`config.mk`:
```
export PLATFORM = asap7
export DESIGN_NAME = t2_affine_mcm_pipe
export DESIGN_NICKNAME = d
export VERILOG_FILES = /design/src/rtl/affine_filter_pkg.sv /design/src/rtl/t2_mcm_terms.sv /design/src/rtl/t2_affine_mcm_pipe.sv
export SDC_FILE = /design/constraint.sdc
export NUM_CORES = 1
export LEC_CHECK = 0
export ABC_AREA = 1
export BUFFER_PORTS_ARGS = -buffer_cell BUFx2_ASAP7_75t_R
export CAP_MARGIN = 20
export CORE_ASPECT_RATIO = 1.25
export CORE_MARGIN = 1
export CORE_UTILIZATION = 33
export CORNER = BC
export DETAILED_ROUTE_END_ITERATION = 7
export PLACE_DENSITY_LB_ADDON = 0.25
export RECOVER_POWER = 100
export SKIP_LAST_GASP = 1
export SYNTH_ARGS = -nofsm -noshare
export SYNTH_HDL_FRONTEND = slang
export SYNTH_SLANG_ARGS = --single-unit
```
`constraint.sdc`:
```
# times in ps, capacitances in fF
create_clock -name clk -period 630 [get_ports clk]
set_clock_uncertainty 5 [all_clocks]
set_input_delay 63 -clock clk [delete_from_list [all_inputs] [get_ports clk]]
set_output_delay 63 -clock clk [all_outputs]
set_load 1 [all_outputs]
```
`src/rtl/affine_filter_pkg.sv`:
```
// Shared constants, coefficient tables and helpers for the 1/16-precision affine interpolation filter.
package affine_filter_pkg;

    localparam int FRAC_W      = 4;
    localparam int NUM_TERMS   = 10;
    localparam int COEF_T2_MAX = 63;

    localparam int COEF_T2 [16] = '{0, 63, 62, 60, 58, 52, 47, 45, 40, 34, 31, 26, 17, 13, 8, 4};

    typedef enum logic [3:0] {
        TERM_1,
        TERM_5,
        TERM_13,
        TERM_15,
        TERM_17,
        TERM_29,
        TERM_31,
        TERM_45,
        TERM_47,
        TERM_63
    } term_e;

    function automatic int prodWidth(input int dataW, input int maxCoef);
        return dataW + $clog2(maxCoef + 1);
    endfunction

endpackage

```
`src/rtl/t2_mcm_terms.sv`:
```
// Combinational shift-add generation of the ten shared tap-2 multiples of x.
module t2_mcm_terms
    import affine_filter_pkg::*;
#(
    parameter int DATA_W = 8,
    parameter int W      = DATA_W + 6
) (
    input  logic signed [DATA_W-1:0] x_i,
    output logic signed [W-1:0]      terms_o [NUM_TERMS]
);

    logic signed [W-1:0] xExt;
    logic signed [W-1:0] t5;
    logic signed [W-1:0] t15;

    assign xExt = {{(W-DATA_W){x_i[DATA_W-1]}}, x_i};
    assign t5   = xExt + (xExt <<< 2);
    assign t15  = (xExt <<< 4) - xExt;

    // Odd multiples only; even coefficients are formed by shifting these in the select stage.
    always_comb begin
        terms_o[TERM_1]  = xExt;
        terms_o[TERM_5]  = t5;
        terms_o[TERM_13] = t5 + (xExt <<< 3);
        terms_o[TERM_15] = t15;
        terms_o[TERM_17] = (xExt <<< 4) + xExt;
        terms_o[TERM_29] = (t15 <<< 1) - xExt;
        terms_o[TERM_31] = (xExt <<< 5) - xExt;
        terms_o[TERM_45] = t5 + (t5 <<< 3);
        terms_o[TERM_47] = t15 + (xExt <<< 5);
        terms_o[TERM_63] = (xExt <<< 6) - xExt;
    end

endmodule

```
`src/rtl/t2_affine_mcm_pipe.sv`:
```
// Two-stage valid/ready pipelined multiplierless tap-2 product: x * COEF_T2[frac], optionally negated.
module t2_affine_mcm_pipe
    import affine_filter_pkg::*;
#(
    parameter int DATA_W = 8,
    parameter int OUT_W  = prodWidth(DATA_W, COEF_T2_MAX),
    parameter bit NEGATE = 1'b0
) (
    input  logic                     clk,
    input  logic                     rst_n,
    input  logic                     flush,
    input  logic                     in_valid,
    output logic                     in_ready,
    input  logic signed [DATA_W-1:0] in_x,
    input  logic [FRAC_W-1:0]        in_frac,
    output logic                     out_valid,
    input  logic                     out_ready,
    output logic signed [OUT_W-1:0]  out_y,
    output logic [FRAC_W-1:0]        out_frac
);

    logic signed [OUT_W-1:0] termsD [NUM_TERMS];
    logic signed [OUT_W-1:0] s1Terms_q [NUM_TERMS];
    logic [FRAC_W-1:0]       s1Frac_q;
    logic                    s1Valid_q, s1Valid_d;
    logic signed [OUT_W-1:0] s2Y_q, prod_d;
    logic [FRAC_W-1:0]       s2Frac_q;
    logic                    s2Valid_q, s2Valid_d;
    logic signed [OUT_W-1:0] selProd;
    logic                    s1Adv, s1Load, s2Load;

    t2_mcm_terms #(
        .DATA_W (DATA_W),
        .W      (OUT_W)
    ) uTerms (
        .x_i     (in_x),
        .terms_o (termsD)
    );

    assign s1Adv    = !s2Valid_q || out_ready;
    assign in_ready = !flush && (!s1Valid_q || s1Adv);
    assign s1Load   = in_valid && in_ready;
    assign s2Load   = s1Valid_q && s1Adv && !flush;

    always_comb begin
        s1Valid_d = s1Valid_q;
        s2Valid_d = s2Valid_q;
        if (flush) begin
            s1Valid_d = 1'b0;
            s2Valid_d = 1'b0;
        end else begin
            if (s1Adv) s2Valid_d = s1Valid_q;
            if (in_ready) s1Valid_d = in_valid;
        end
    end

    always_comb begin
        selProd = '0;
        case (s1Frac_q)
            4'd1:    selProd = s1Terms_q[TERM_63];
            4'd2:    selProd = s1Terms_q[TERM_31] <<< 1;
            4'd3:    selProd = s1Terms_q[TERM_15] <<< 2;
            4'd4:    selProd = s1Terms_q[TERM_29] <<< 1;
            4'd5:    selProd = s1Terms_q[TERM_13] <<< 2;
            4'd6:    selProd = s1Terms_q[TERM_47];
            4'd7:    selProd = s1Terms_q[TERM_45];
            4'd8:    selProd = s1Terms_q[TERM_5] <<< 3;
            4'd9:    selProd = s1Terms_q[TERM_17] <<< 1;
            4'd10:   selProd = s1Terms_q[TERM_31];
            4'd11:   selProd = s1Terms_q[TERM_13] <<< 1;
            4'd12:   selProd = s1Terms_q[TERM_17];
            4'd13:   selProd = s1Terms_q[TERM_13];
            4'd14:   selProd = s1Terms_q[TERM_1] <<< 3;
            4'd15:   selProd = s1Terms_q[TERM_1] <<< 2;
            default: selProd = '0;
        endcase
        prod_d = NEGATE ? -selProd : selProd;
    end

    // Data registers only move on their stage enable so outputs stay quiet while stalled.
    always_ff @(posedge clk or negedge rst_n) begin
        if (!rst_n) begin
            s1Valid_q <= 1'b0;
            s1Frac_q  <= '0;
            for (int i = 0; i < NUM_TERMS; i++) s1Terms_q[i] <= '0;
        end else begin
            s1Valid_q <= s1Valid_d;
            if (s1Load) begin
                s1Frac_q  <= in_frac;
                s1Terms_q <= termsD;
            end
        end
    end

    always_ff @(posedge clk or negedge rst_n) begin
        if (!rst_n) begin
            s2Valid_q <= 1'b0;
            s2Y_q     <= '0;
            s2Frac_q  <= '0;
        end else begin
            s2Valid_q <= s2Valid_d;
            if (s2Load) begin
                s2Y_q    <= prod_d;
                s2Frac_q <= s1Frac_q;
            end
        end
    end

    assign out_valid = s2Valid_q;
    assign out_y     = s2Y_q;
    assign out_frac  = s2Frac_q;

endmodule

```
* Word level (Yosys, flattened, before mapping)
Index checks and enable logic that the tools add are counted.
Widths: inputs -> output; s select.
** Operators by class
- $add $sub $neg :: 9
- Equality and inequality tests :: 15
- Muxes and demuxes :: 5
- Reduce and logical (&&, ||, !) cells :: 11
** Operators with widths (number)
- $pmux 14 s15 :: 1
- $eq 4x4->1 const B :: 8
- $eq 4x3->1 const B :: 4
- $add 11x14->14 :: 1
- $add 13x13->14 :: 1
- $sub 13x8->14 :: 1
- $sub 14x8->14 :: 1
- $add 12x8->13 :: 1
- $sub 12x8->13 :: 1
- $sub 13x8->13 :: 1
- $add 11x11->12 :: 1
- $add 8x10->11 :: 1
- $eq 4x2->1 const B :: 2
- $eq 4x1->1 const B :: 1
- $logic_and 1x1->1 :: 4
- $mux 1 :: 4
- $reduce_bool 2->1 :: 2
- $logic_not 1->1 :: 3
- $logic_or 1x1->1 :: 2
** Word-level totals
- Bits in registers :: 152
- Input bits :: 17
- Output and inout port bits :: 20
- Word-level logic and storage cells :: 55

* Logic depth before layout (Yosys ltp)
Gate-level depths: netlist of the first run.
- Depth in word-level cells :: 6
- Gate-level depth with buffers :: 18
- Mapped depth without buffers :: 16

* By module
From an unflattened synthesis of the first run, not the netlist that was laid out.
** Second synthesis, totals
- Cell total of the unflattened synthesis :: 1401
- Area, all modules :: 186.843 um2
** By module, submodules not included
- t2_affine_mcm_pipe :: times used 1, cells an instance 961, area an instance 142.111 um2
- t2_mcm_terms :: times used 1, cells an instance 440, area an instance 44.731 um2

* Worst setup path before layout of the first run
OpenSTA, ideal clock, no wires.
- Kind :: input to register
- Start :: input port in_x[0]
- End :: register s1Terms_q[107] (netlist name)
- Arrival time :: 416.1 ps
- Data required time :: 610.2 ps
- Path slack :: 194.1 ps
- Stages on the path :: 16
- Path through :: BUFx3 > BUFx2 > AND2x2 > FAx1 > INVx1 > FAx1 > INVx1 > FAx1 > MAJx2 > MAJx2 > OAI21x1 > FAx1 > INVx1 > FAx1 > NOR2x1 > AO21x1
** RTL lines
- from (decl) :: RTL line t2_affine_mcm_pipe.sv:14 : input logic signed [DATA_W-1:0] in_x,
- to (signal assigned) :: RTL line t2_affine_mcm_pipe.sv:90 : s1Terms_q <= termsD;
- to (decl) :: RTL line t2_affine_mcm_pipe.sv:23 : logic signed [OUT_W-1:0] s1Terms_q [NUM_TERMS];

==> impl_metrics.ini, run 1 <==
[worst_setup_path]
cp_max_fo = 18
endpoint_kind = register
reg2reg_from = out_valid
r2r_cells = 8
required_ps = 654
r2r_end = s1Terms_q[12]
r2r_slack_ps = 218
cp-start-kind = primary input
cp-startpoint = in_x[5]
crit_end = s1Terms_q[25]
path_class = primary input to register
arrival_ps = 457

[power_and_ir_drop]
p_int_mw = 0.538
max-vdd-ir-drop_mv = 1.59
p_leak_nw = 68.6
finalPower_mw = 0.915
pwr-share-seq_pct = 37.8
power_frac_comb_pct = 43.4
power_density_mw_per_mm2 = 6820
p_sw_share_pct = 41.2
switching_power_mw = 0.377
p_clk_share_pct = 18.8

[timing]
tns_ps = 0
fin_crit_sh_pct = 68.6
finalSetupViolations = 0
timing.fmax_mhz = 2310
final_hold_viol_count = 0
fin_crit_ps = 432
worst_pin_slew_ps = 360
drv_slew = 91
rsz0062_at_grt = false
setup_ws_ps = 198
relSlewSlack_pct = -12.6

[synthesis]
ys_async_sr_fraction_pct = 100
ys_seq_elements = 106
netlist_area_um2 = 123
ys_seq_area_share_pct = 32.6
synthCells = 963
avgSynthCellArea_um2 = 0.128
ys_types = 45
synth_flop_cell = DFFASRHQNx1
yosysWarnings = 1

[clock_tree]
ctsHoldBuffers = 0
post_cts.repair.setup_buffers = 0
clock-sinks = 106
cts_buffers = 9
cts_tree = built
cts_root_buf = BUFx8
cts_resized = 0
htreeDepth = 3
clk_latency_ps = 45
cts_max_path_buffers = 2
clk_pin_slew_ps = 16

[finish]
postLayoutCellArea_um2 = 134
fillCellCount = 1878
finalNetCount = 1110
syn2layout_area_growth_pct = 8.97
num_antenna_cells = 0
layout-drive-gt1-share_pct = 20.0

[floorplanning]
die_w_um = 19.3
dieArea_um2 = 455
die_y_um = 23.6
coreArea_um2 = 367
initial_core_util_pct = 33.5
boundaryPins = 37
rows = 79

[global_route]
grt_pass1_vias = 7858
grt_overflow = 0
grt_max_degree = 91
grt_pass1_wl_mm = 4.81
track_usage_pct = 8.69

[hold_path]
hold_path_class = primary input to register

[placed_design]
dpl-instance-area_um2 = 132
post-place-ws_ps = 161
portBuffers = 36
dpl.hpwl_mm = 2.50
place.gp.congestion = 0.596

[run]
max_cap_violations = 1

[routing]
vias = 9088
drt_iter0_drc = 215
wl_per_cell_um = 2.62
wl_mm = 3.25
vias_per_cell = 7.31
dr.pass1.iters = 6
drc_errors = 0
ant_nets = 0

[outcome]
violations = max-capacitance violations, max-slew violations
status = finished with violations
-- layer usage --
layer	GRT usage [%]	routed length (µm)	part of all wire, %	vias up
M1	-	-	-	3273
M2	21.5	1320	41	5352
M3	18.1	1670	51	436
M4	1.29	227	7.0	27
M5	1.38	38	1.2	0
M6	0	0	0	0
M7	0	0	0	-
-- worst max-delay path: stages --
cell,delay [ps]
BUFx2,38
INVx1,64
NAND2x1,29
INVx1,16
AOI21x1,15
NAND2x1,17
XOR2x2,39
FAx1,23
FAx1,38
INVx1,16
FAx1,24
INVx1,13
AOI21x1,12
OAI21x1,9
XOR2x2,22
OAI21x1,8
-- cells in the final DEF, fill, tap and decap left out, types with 5 or more instances in the layout --
cell type / Yosys / routed
NOR2x1: 133 / 133
OR2x2: 7 / 7
XNOR2x2: 8 / 8
AND5x1: 11 / 11
OA21x2: 22 / 22
OAI22x1: 12 / 12
TIEHIx1: 1 / 106
BUFx2: 27 / 40
AND2x2: 32 / 32
DFFASRHQNx1: 106 / 106
OA211x2: 10 / 10
NAND2x1: 87 / 88
FAx1: 13 / 13
INVx1: 130 / 131
AOI22x1: 17 / 17
AOI21x1: 52 / 52
AO21x1: 99 / 99
OAI21x1: 51 / 51
XOR2x2: 35 / 35
OA22x2: 21 / 21
AND3x1: 26 / 26
NAND2x2: 8 / 7
INVx3: 3 / 5
BUFx8: 0 / 9
-- power groups by stage --
stage	Combinational, mW	Clock [mW]	Sequential, mW
floorplan	0.335	0	0.338
global placement	0.394	0	0.352
detailed placement	0.395	0	0.352
CTS	0.395	0.173	0.346
global route	0.416	0.179	0.350
finish	0.397	0.172	0.346
-- cell usage after synthesis (4+ instances only) --
cell type / number / share of area (%)
OA22x2: 21 / 2.5
MAJx2: 4 / 0.43
OA211x2: 10 / 0.95
OR2x2: 7 / 0.50
AO21x1: 99 / 7.0
AND5x1: 11 / 1.0
NAND2x2: 8 / 0.95
AOI22x1: 17 / 2.0
BUFx6f: 5 / 0.59
AND3x1: 26 / 1.8
FAx1: 13 / 2.2
OA21x2: 22 / 1.8
DFFASRHQNx1: 106 / 33
BUFx4f: 4 / 0.38
OAI21x1: 51 / 4.8
NOR2x1: 133 / 9.4
INVx2: 4 / 0.19
XNOR2x2: 8 / 1.0
AOI21x1: 52 / 4.9
BUFx2: 27 / 1.6
INVx1: 130 / 4.6
AO32x1: 4 / 0.38
OAI22x1: 12 / 1.4
NAND2x1: 87 / 6.2
BUFx3: 4 / 0.28
AND2x2: 32 / 2.3
XOR2x2: 35 / 4.6
-- cells by family after synthesis --
| kind of cell | share of synthesized area, % |
|---|---|
| xor+xnor | 6.03 |
| simple gates | 23.4 |
| fa+ha+maj | 2.58 |
| other cells | 0.0355 |
| compound gates | 27.4 |
| flops | 32.6 |
| buf+inv | 7.92 |
-- stage by stage --
step                      std cells  util, %  hold slack (ps)
final                          1243     36.5             32.8
after floorplan                1068        -             31.2
after detailed placement       1227     35.9             34.5
after global placement         1227     35.9             34.1
after global routing           1243     36.5             31.7
after CTS                      1243     36.6             31.0
-- worst min-delay path by stage --
stage / from / to / slack, ps / cells past startpoint
6_report: out_ready / out_valid / 33 / 3
3_3_place_gp: s1Terms_q[12] / s1Terms_q[12] / 34 / 1
2_1_floorplan: s1Terms_q[62] / s1Terms_q[62] / 31 / 1
4_1_cts: out_ready / out_valid / 31 / 3
3_5_place_dp: s1Terms_q[5] / s1Terms_q[5] / 35 / 1
5_1_grt: flush / s1Valid_q / 32 / 3
-- cell type report --
type | count | area (µm²) | area share, %
multi-input combinational | 678 | 73.1 | 54.5
sequential | 106 | 40.2 | 29.9
inverter | 138 | 6.23 | 4.64
tie | 106 | 4.64 | 3.46
tap | 158 | 4.61 | 3.43
timing repair buffer | 41 | 3.00 | 2.24
clock buffer | 9 | 1.57 | 1.17
clock inverter | 7 | 0.860 | 0.641
-- sequential cells by signal, indices dropped and copies added, names as in the netlist --
register,cells
out_y,14
s1Frac_q,4
out_valid,1
s1Valid_q,1
s1Terms_q,82
out_frac,4
(Power assumes the default switching activity.)
==> run 2: changes to the inputs <==
- clock period: 630 -> 440 ps (I/O delays scaled with it)
==> run 2 against run 1 <==
Against the previous run: the run still ends with max-capacitance violations, max-slew violations unresolved; core utilization rose by 0.25 points; total power rose by 44%; clock power rose by 48%; sequential power rose by 43%; routed wire length rose by 0.55%; combinational power rose by 43%; worst setup slack got worse by 140 ps; critical path type unchanged; highest routed layer is now M7.
==> impl_metrics.ini, run 2 (synthesis results as in run 1) <==
[timing]
final_hold_viol_count = 0
finalSetupViolations = 0
fin_crit_ps = 379
tns_ps = 0
rsz0062_at_grt = false
fin_hold_ws_ps = 9.16
setup_ws_ps = 61.1
relSlewSlack_pct = -29.8
drv_slew = 91
worst_pin_slew_ps = 415
fin_crit_sh_pct = 86.1
timing.fmax_mhz = 2640

[placed_design]
place.gp.congestion = 0.596
portBuffers = 36
post-place-ws_ps = 39.4
dpl.hpwl_mm = 2.54

[finish]
syn2layout_area_growth_pct = 9.71
fillCellCount = 1928
largest_reg_flops = 82
final_common_cell = NOR2x1
final_cell_mix = NOR2x1, INVx1, DFFASRHQNx1, TIEHIx1, AO21x1
num_antenna_cells = 0
layout-drive-gt1-share_pct = 20.9
finalNetCount = 1123
post-route-util_pct = 36.8
largest_register = s1Terms_q

[power_and_ir_drop]
p_int_mw = 0.788
p_clk_share_pct = 19.3
pwr-share-seq_pct = 37.6
p_sw_share_pct = 40.3
power_density_mw_per_mm2 = 9770
finalPower_mw = 1.32
p_leak_nw = 69.4
power_frac_comb_pct = 43.1
switching_power_mw = 0.532
max-vdd-ir-drop_mv = 2.46

[routing]
vias = 9176
ant_nets = 0
drc_errors = 0
wl_per_cell_um = 2.61
dr.pass1.iters = 4
wl_mm = 3.27
vias_per_cell = 7.31
drt_iter0_drc = 257

[clock_tree]
cts_root_buf = BUFx8
clock-sinks = 106
clk_latency_ps = 45
cts_resized = 0
ctsHoldBuffers = 0
cts_tree = built
post_cts.repair.setup_buffers = 0
cts_buffers = 9
cts_max_path_buffers = 2
clk_pin_slew_ps = 16
htreeDepth = 3

[global_route]
grt_overflow = 0
track_usage_pct = 8.74
grt_pass1_vias = 7932
grt_pass1_wl_mm = 4.83
grt_max_degree = 91

[worst_setup_path]
cp-start-kind = primary input
reg2reg_from = out_valid
endpoint_kind = register
required_ps = 464
cp_max_fo = 13
cp-startpoint = in_x[2]
arrival_ps = 402
path_class = primary input to register

[floorplanning]
initial_core_util_pct = 33.5
dieArea_um2 = 455
die_y_um = 23.6
die_w_um = 19.3
boundaryPins = 37
rows = 79
coreArea_um2 = 367

[hold_path]
hold_path_class = primary input to async pin

[run]
max_cap_violations = 1

[outcome]
status = finished with violations
violations = max-capacitance violations, max-slew violations
## run 2: routing by layer
layer  vias up  routed length (µm)  track usage [%]  part of all wire (%)
M3         465                1690             18.4                    52
M1        3300                   -                -                     -
M7           -                   4           0.0980                  0.12
M5           2                  37             1.37                   1.1
M6           2                   0                0                     0
M2        5367                1300             21.2                    40
M4          40                 236             1.29                   7.2
## run 2: cell type report
cell class | count | area [µm²] | share of cell area [%]
Multi-Input combinational cell | 678 | 73.0 | 54.1
Sequential cell | 106 | 40.2 | 29.7
Inverter | 138 | 6.24 | 4.62
Tie cell | 106 | 4.64 | 3.43
Tap cell | 158 | 4.61 | 3.41
Timing Repair Buffer | 54 | 4.07 | 3.01
Clock buffer | 11 | 1.88 | 1.39
Clock inverter | 5 | 0.437 | 0.324
## run 2: through the flow
stage	instances	cell area [µm²]
3_3_place_gp	1240	133
3_5_place_dp	1240	133
4_1_cts	1256	136
2_1_floorplan	1068	128
5_1_grt	1256	135
6_report	1256	135
## run 2: power by group through the flow
stage                     registers (mW)  clock network, mW  logic, mW
after detailed placement           0.503                  0      0.567
after global placement             0.504                  0      0.566
final                              0.496              0.255      0.569
after floorplan                    0.485                  0      0.479
after CTS                          0.496              0.256      0.568
after global routing               0.501              0.265      0.597
## run 2: path summary, 6_finish.rpt
check	slack [ps]	endpoint	depth (start not counted)
setup / recovery	61	s1Terms_q[25]	17
hold reg to reg	34	s1Terms_q[63]	1
max in group asynchronous	253	s1Terms_q[86]	2
setup reg to reg	79	s1Terms_q[6]	7
min in group clk	13	s1Valid_q	3
hold / removal	9	s1Terms_q[36]	1
## run 2: worst max-delay path: stages
cell	delay (ps)
BUFx2	11
BUFx2	35
NOR2x1	24
NAND2x1	32
NOR2x2	13
NAND2x1	18
NAND2x1	21
XOR2x2	39
FAx1	24
FAx1	34
INVx1	15
FAx1	24
INVx1	13
AOI21x1	12
OAI21x1	9
XOR2x2	21
OAI21x1	8
==> run 3: changes to the inputs <==
- REMOVE_ABC_BUFFERS: default -> 1
==> run 3 against run 2 <==
Against the previous run: critical path type unchanged; first-iteration DRC count is 3.9% higher; final area is 0.11% higher; the run now ends clean; critical path depth stayed put; largest power group unchanged; routed wire length is 4.0% higher; combinational power hardly changed; clock power is 13% higher.
==> impl_metrics.ini, run 3 (synthesis results as in run 1) <==
[clock_tree]
clk_pin_slew_ps = 16
cts_root_buf = BUFx8
cts_tree = built
cts_max_path_buffers = 2
htreeDepth = 3
clock-sinks = 106
clk_latency_ps = 45
cts_buffers = 9
ctsHoldBuffers = 0
post_cts.repair.setup_buffers = 0
cts_resized = 0

[placed_design]
place.gp.congestion = 0.616
portBuffers = 36
dpl-instance-area_um2 = 133
dp_cells = 1237
dpl.hpwl_mm = 2.61

[worst_setup_path]
cp-start-kind = primary input
slowest_stage = XOR2x2
crit_chain = BUFx2 -> BUFx2 -> NOR2x1 -> NAND2x1 -> NOR2x2 -> NAND2x1 -> NAND2x1 -> XOR2x2 -> FAx1 -> FAx1 -> INVx1 -> FAx1 -> INVx1 -> AOI21x1 -> OAI21x1 -> XOR2x2 -> OAI21x1
reg2reg_from = out_valid
critPathBufInv = 4
arrival_ps = 401
path_class = primary input to register
r2r_slack_ps = 67
endpoint_kind = register
cp_max_fo = 13
crit_family = simple AND/OR/NAND/NOR gates
cp_slowest_stage_delay_ps = 38
r2r_cells = 8
r2r_end = s1Frac_q[2]
required_ps = 463

[finish]
postLayoutCellArea_um2 = 135
largest_register = s1Terms_q
largest_reg_flops = 82
finalNetCount = 1120
layout-drive-gt1-share_pct = 20.6
num_antenna_cells = 0
final_cell_mix = NOR2x1, INVx1, DFFASRHQNx1, TIEHIx1, AO21x1
fin_cells = 1253
final_common_cell = NOR2x1
syn2layout_area_growth_pct = 9.83

[routing]
wl_mm = 3.40
drt_iter0_drc = 267
wl_m2_mm = 1.27
ant_nets = 0
dr_wl_m3_mm = 1.83
wl_per_cell_um = 2.72
vias = 9130
drc_errors = 0
route.m4.wl_um = 251
vias_per_cell = 7.29
dr.pass1.iters = 4

[timing]
fin_hold_ws_ps = 8.07
fin_crit_sh_pct = 86.0
fin_crit_ps = 378
timing.fmax_mhz = 2640
tns_ps = 0
rsz0062_at_grt = false
final_hold_viol_count = 0
drv_slew = 0
relSlewSlack_pct = 6.51
worst_pin_slew_ps = 299
finalSetupViolations = 0

[floorplanning]
coreArea_um2 = 367
die_y_um = 23.6
rows = 79
dieArea_um2 = 455
boundaryPins = 37
die_w_um = 19.3
initial_core_util_pct = 33.5

[global_route]
grt_overflow = 0
track_usage_pct = 9.09
grt_pass1_vias = 7992
grt_pass1_wl_mm = 4.92
grt_max_degree = 67

[power_and_ir_drop]
p_leak_nw = 69.6
power_density_mw_per_mm2 = 10000
max-vdd-ir-drop_mv = 2.53
finalPower_mw = 1.35

[outcome]
status = completed

[hold_path]
hold_path_class = primary input to async pin

[run]
max_cap_violations = 0
-- run 3: changes by cell type in the layout (fill, tap and decap cells not counted) --
| cell | change |
|---|---|
| INVx2 | -1 |
| INVx5 | -1 |
| INVx3 | -1 |
| BUFx8 | +1 |
| INVx4 | -1 |
| INVx1 | +1 |
| BUFx12 | +2 |
| BUFx2 | -3 |
-- run 3: per-layer routing --
metal / vias to the layer above / track usage, % / part of all wire (%)
M1: 3296 / - / -
M2: 5305 / 20.3 / 37
M3: 494 / 20.1 / 54
M4: 35 / 1.88 / 7.4
M5: 0 / 1.58 / 1.4
M6: 0 / 0 / 0
M7: - / 0 / 0
-- run 3: worst max-delay path by stage --
stage	endpoint	cells past startpoint	slack (ps)	from
CTS	s1Terms_q[107]	15	86	in_x[0]
global route	s1Terms_q[25]	17	50	in_x[2]
floorplan	s1Terms_q[6]	7	-90	out_valid
finish	s1Terms_q[25]	17	62	in_x[2]
detailed placement	s1Terms_q[107]	15	38	in_x[0]
global placement	s1Terms_q[107]	15	41	in_x[0]
-- run 3: through the flow --
stage / util, % / worst slack (ps)
finish: 36.8 / 61.8
CTS: 36.9 / 85.8
floorplan: - / -89.7
global route: 36.8 / 49.8
global placement: 36.2 / 41.0
detailed placement: 36.2 / 38.4
-- run 3: cell type report --
type,instances,area (µm²)
tie cells,106,4.64
repair buffers,51,3.85
well taps,158,4.61
flip-flops and latches,106,40.2
clock inverters,2,0.175
fillers,1895,232
multi-input cells,678,73.0
clock buffers,14,2.52
inverters,138,6.23
-- run 3: where the power goes --
group | total, mW | internal (mW) | switching [mW]
sequential | 0.495 | 0.422 | 0.0727
clock | 0.287 | 0.154 | 0.132
combinational | 0.571 | 0.245 | 0.326
total | 1.35 | 0.822 | 0.531
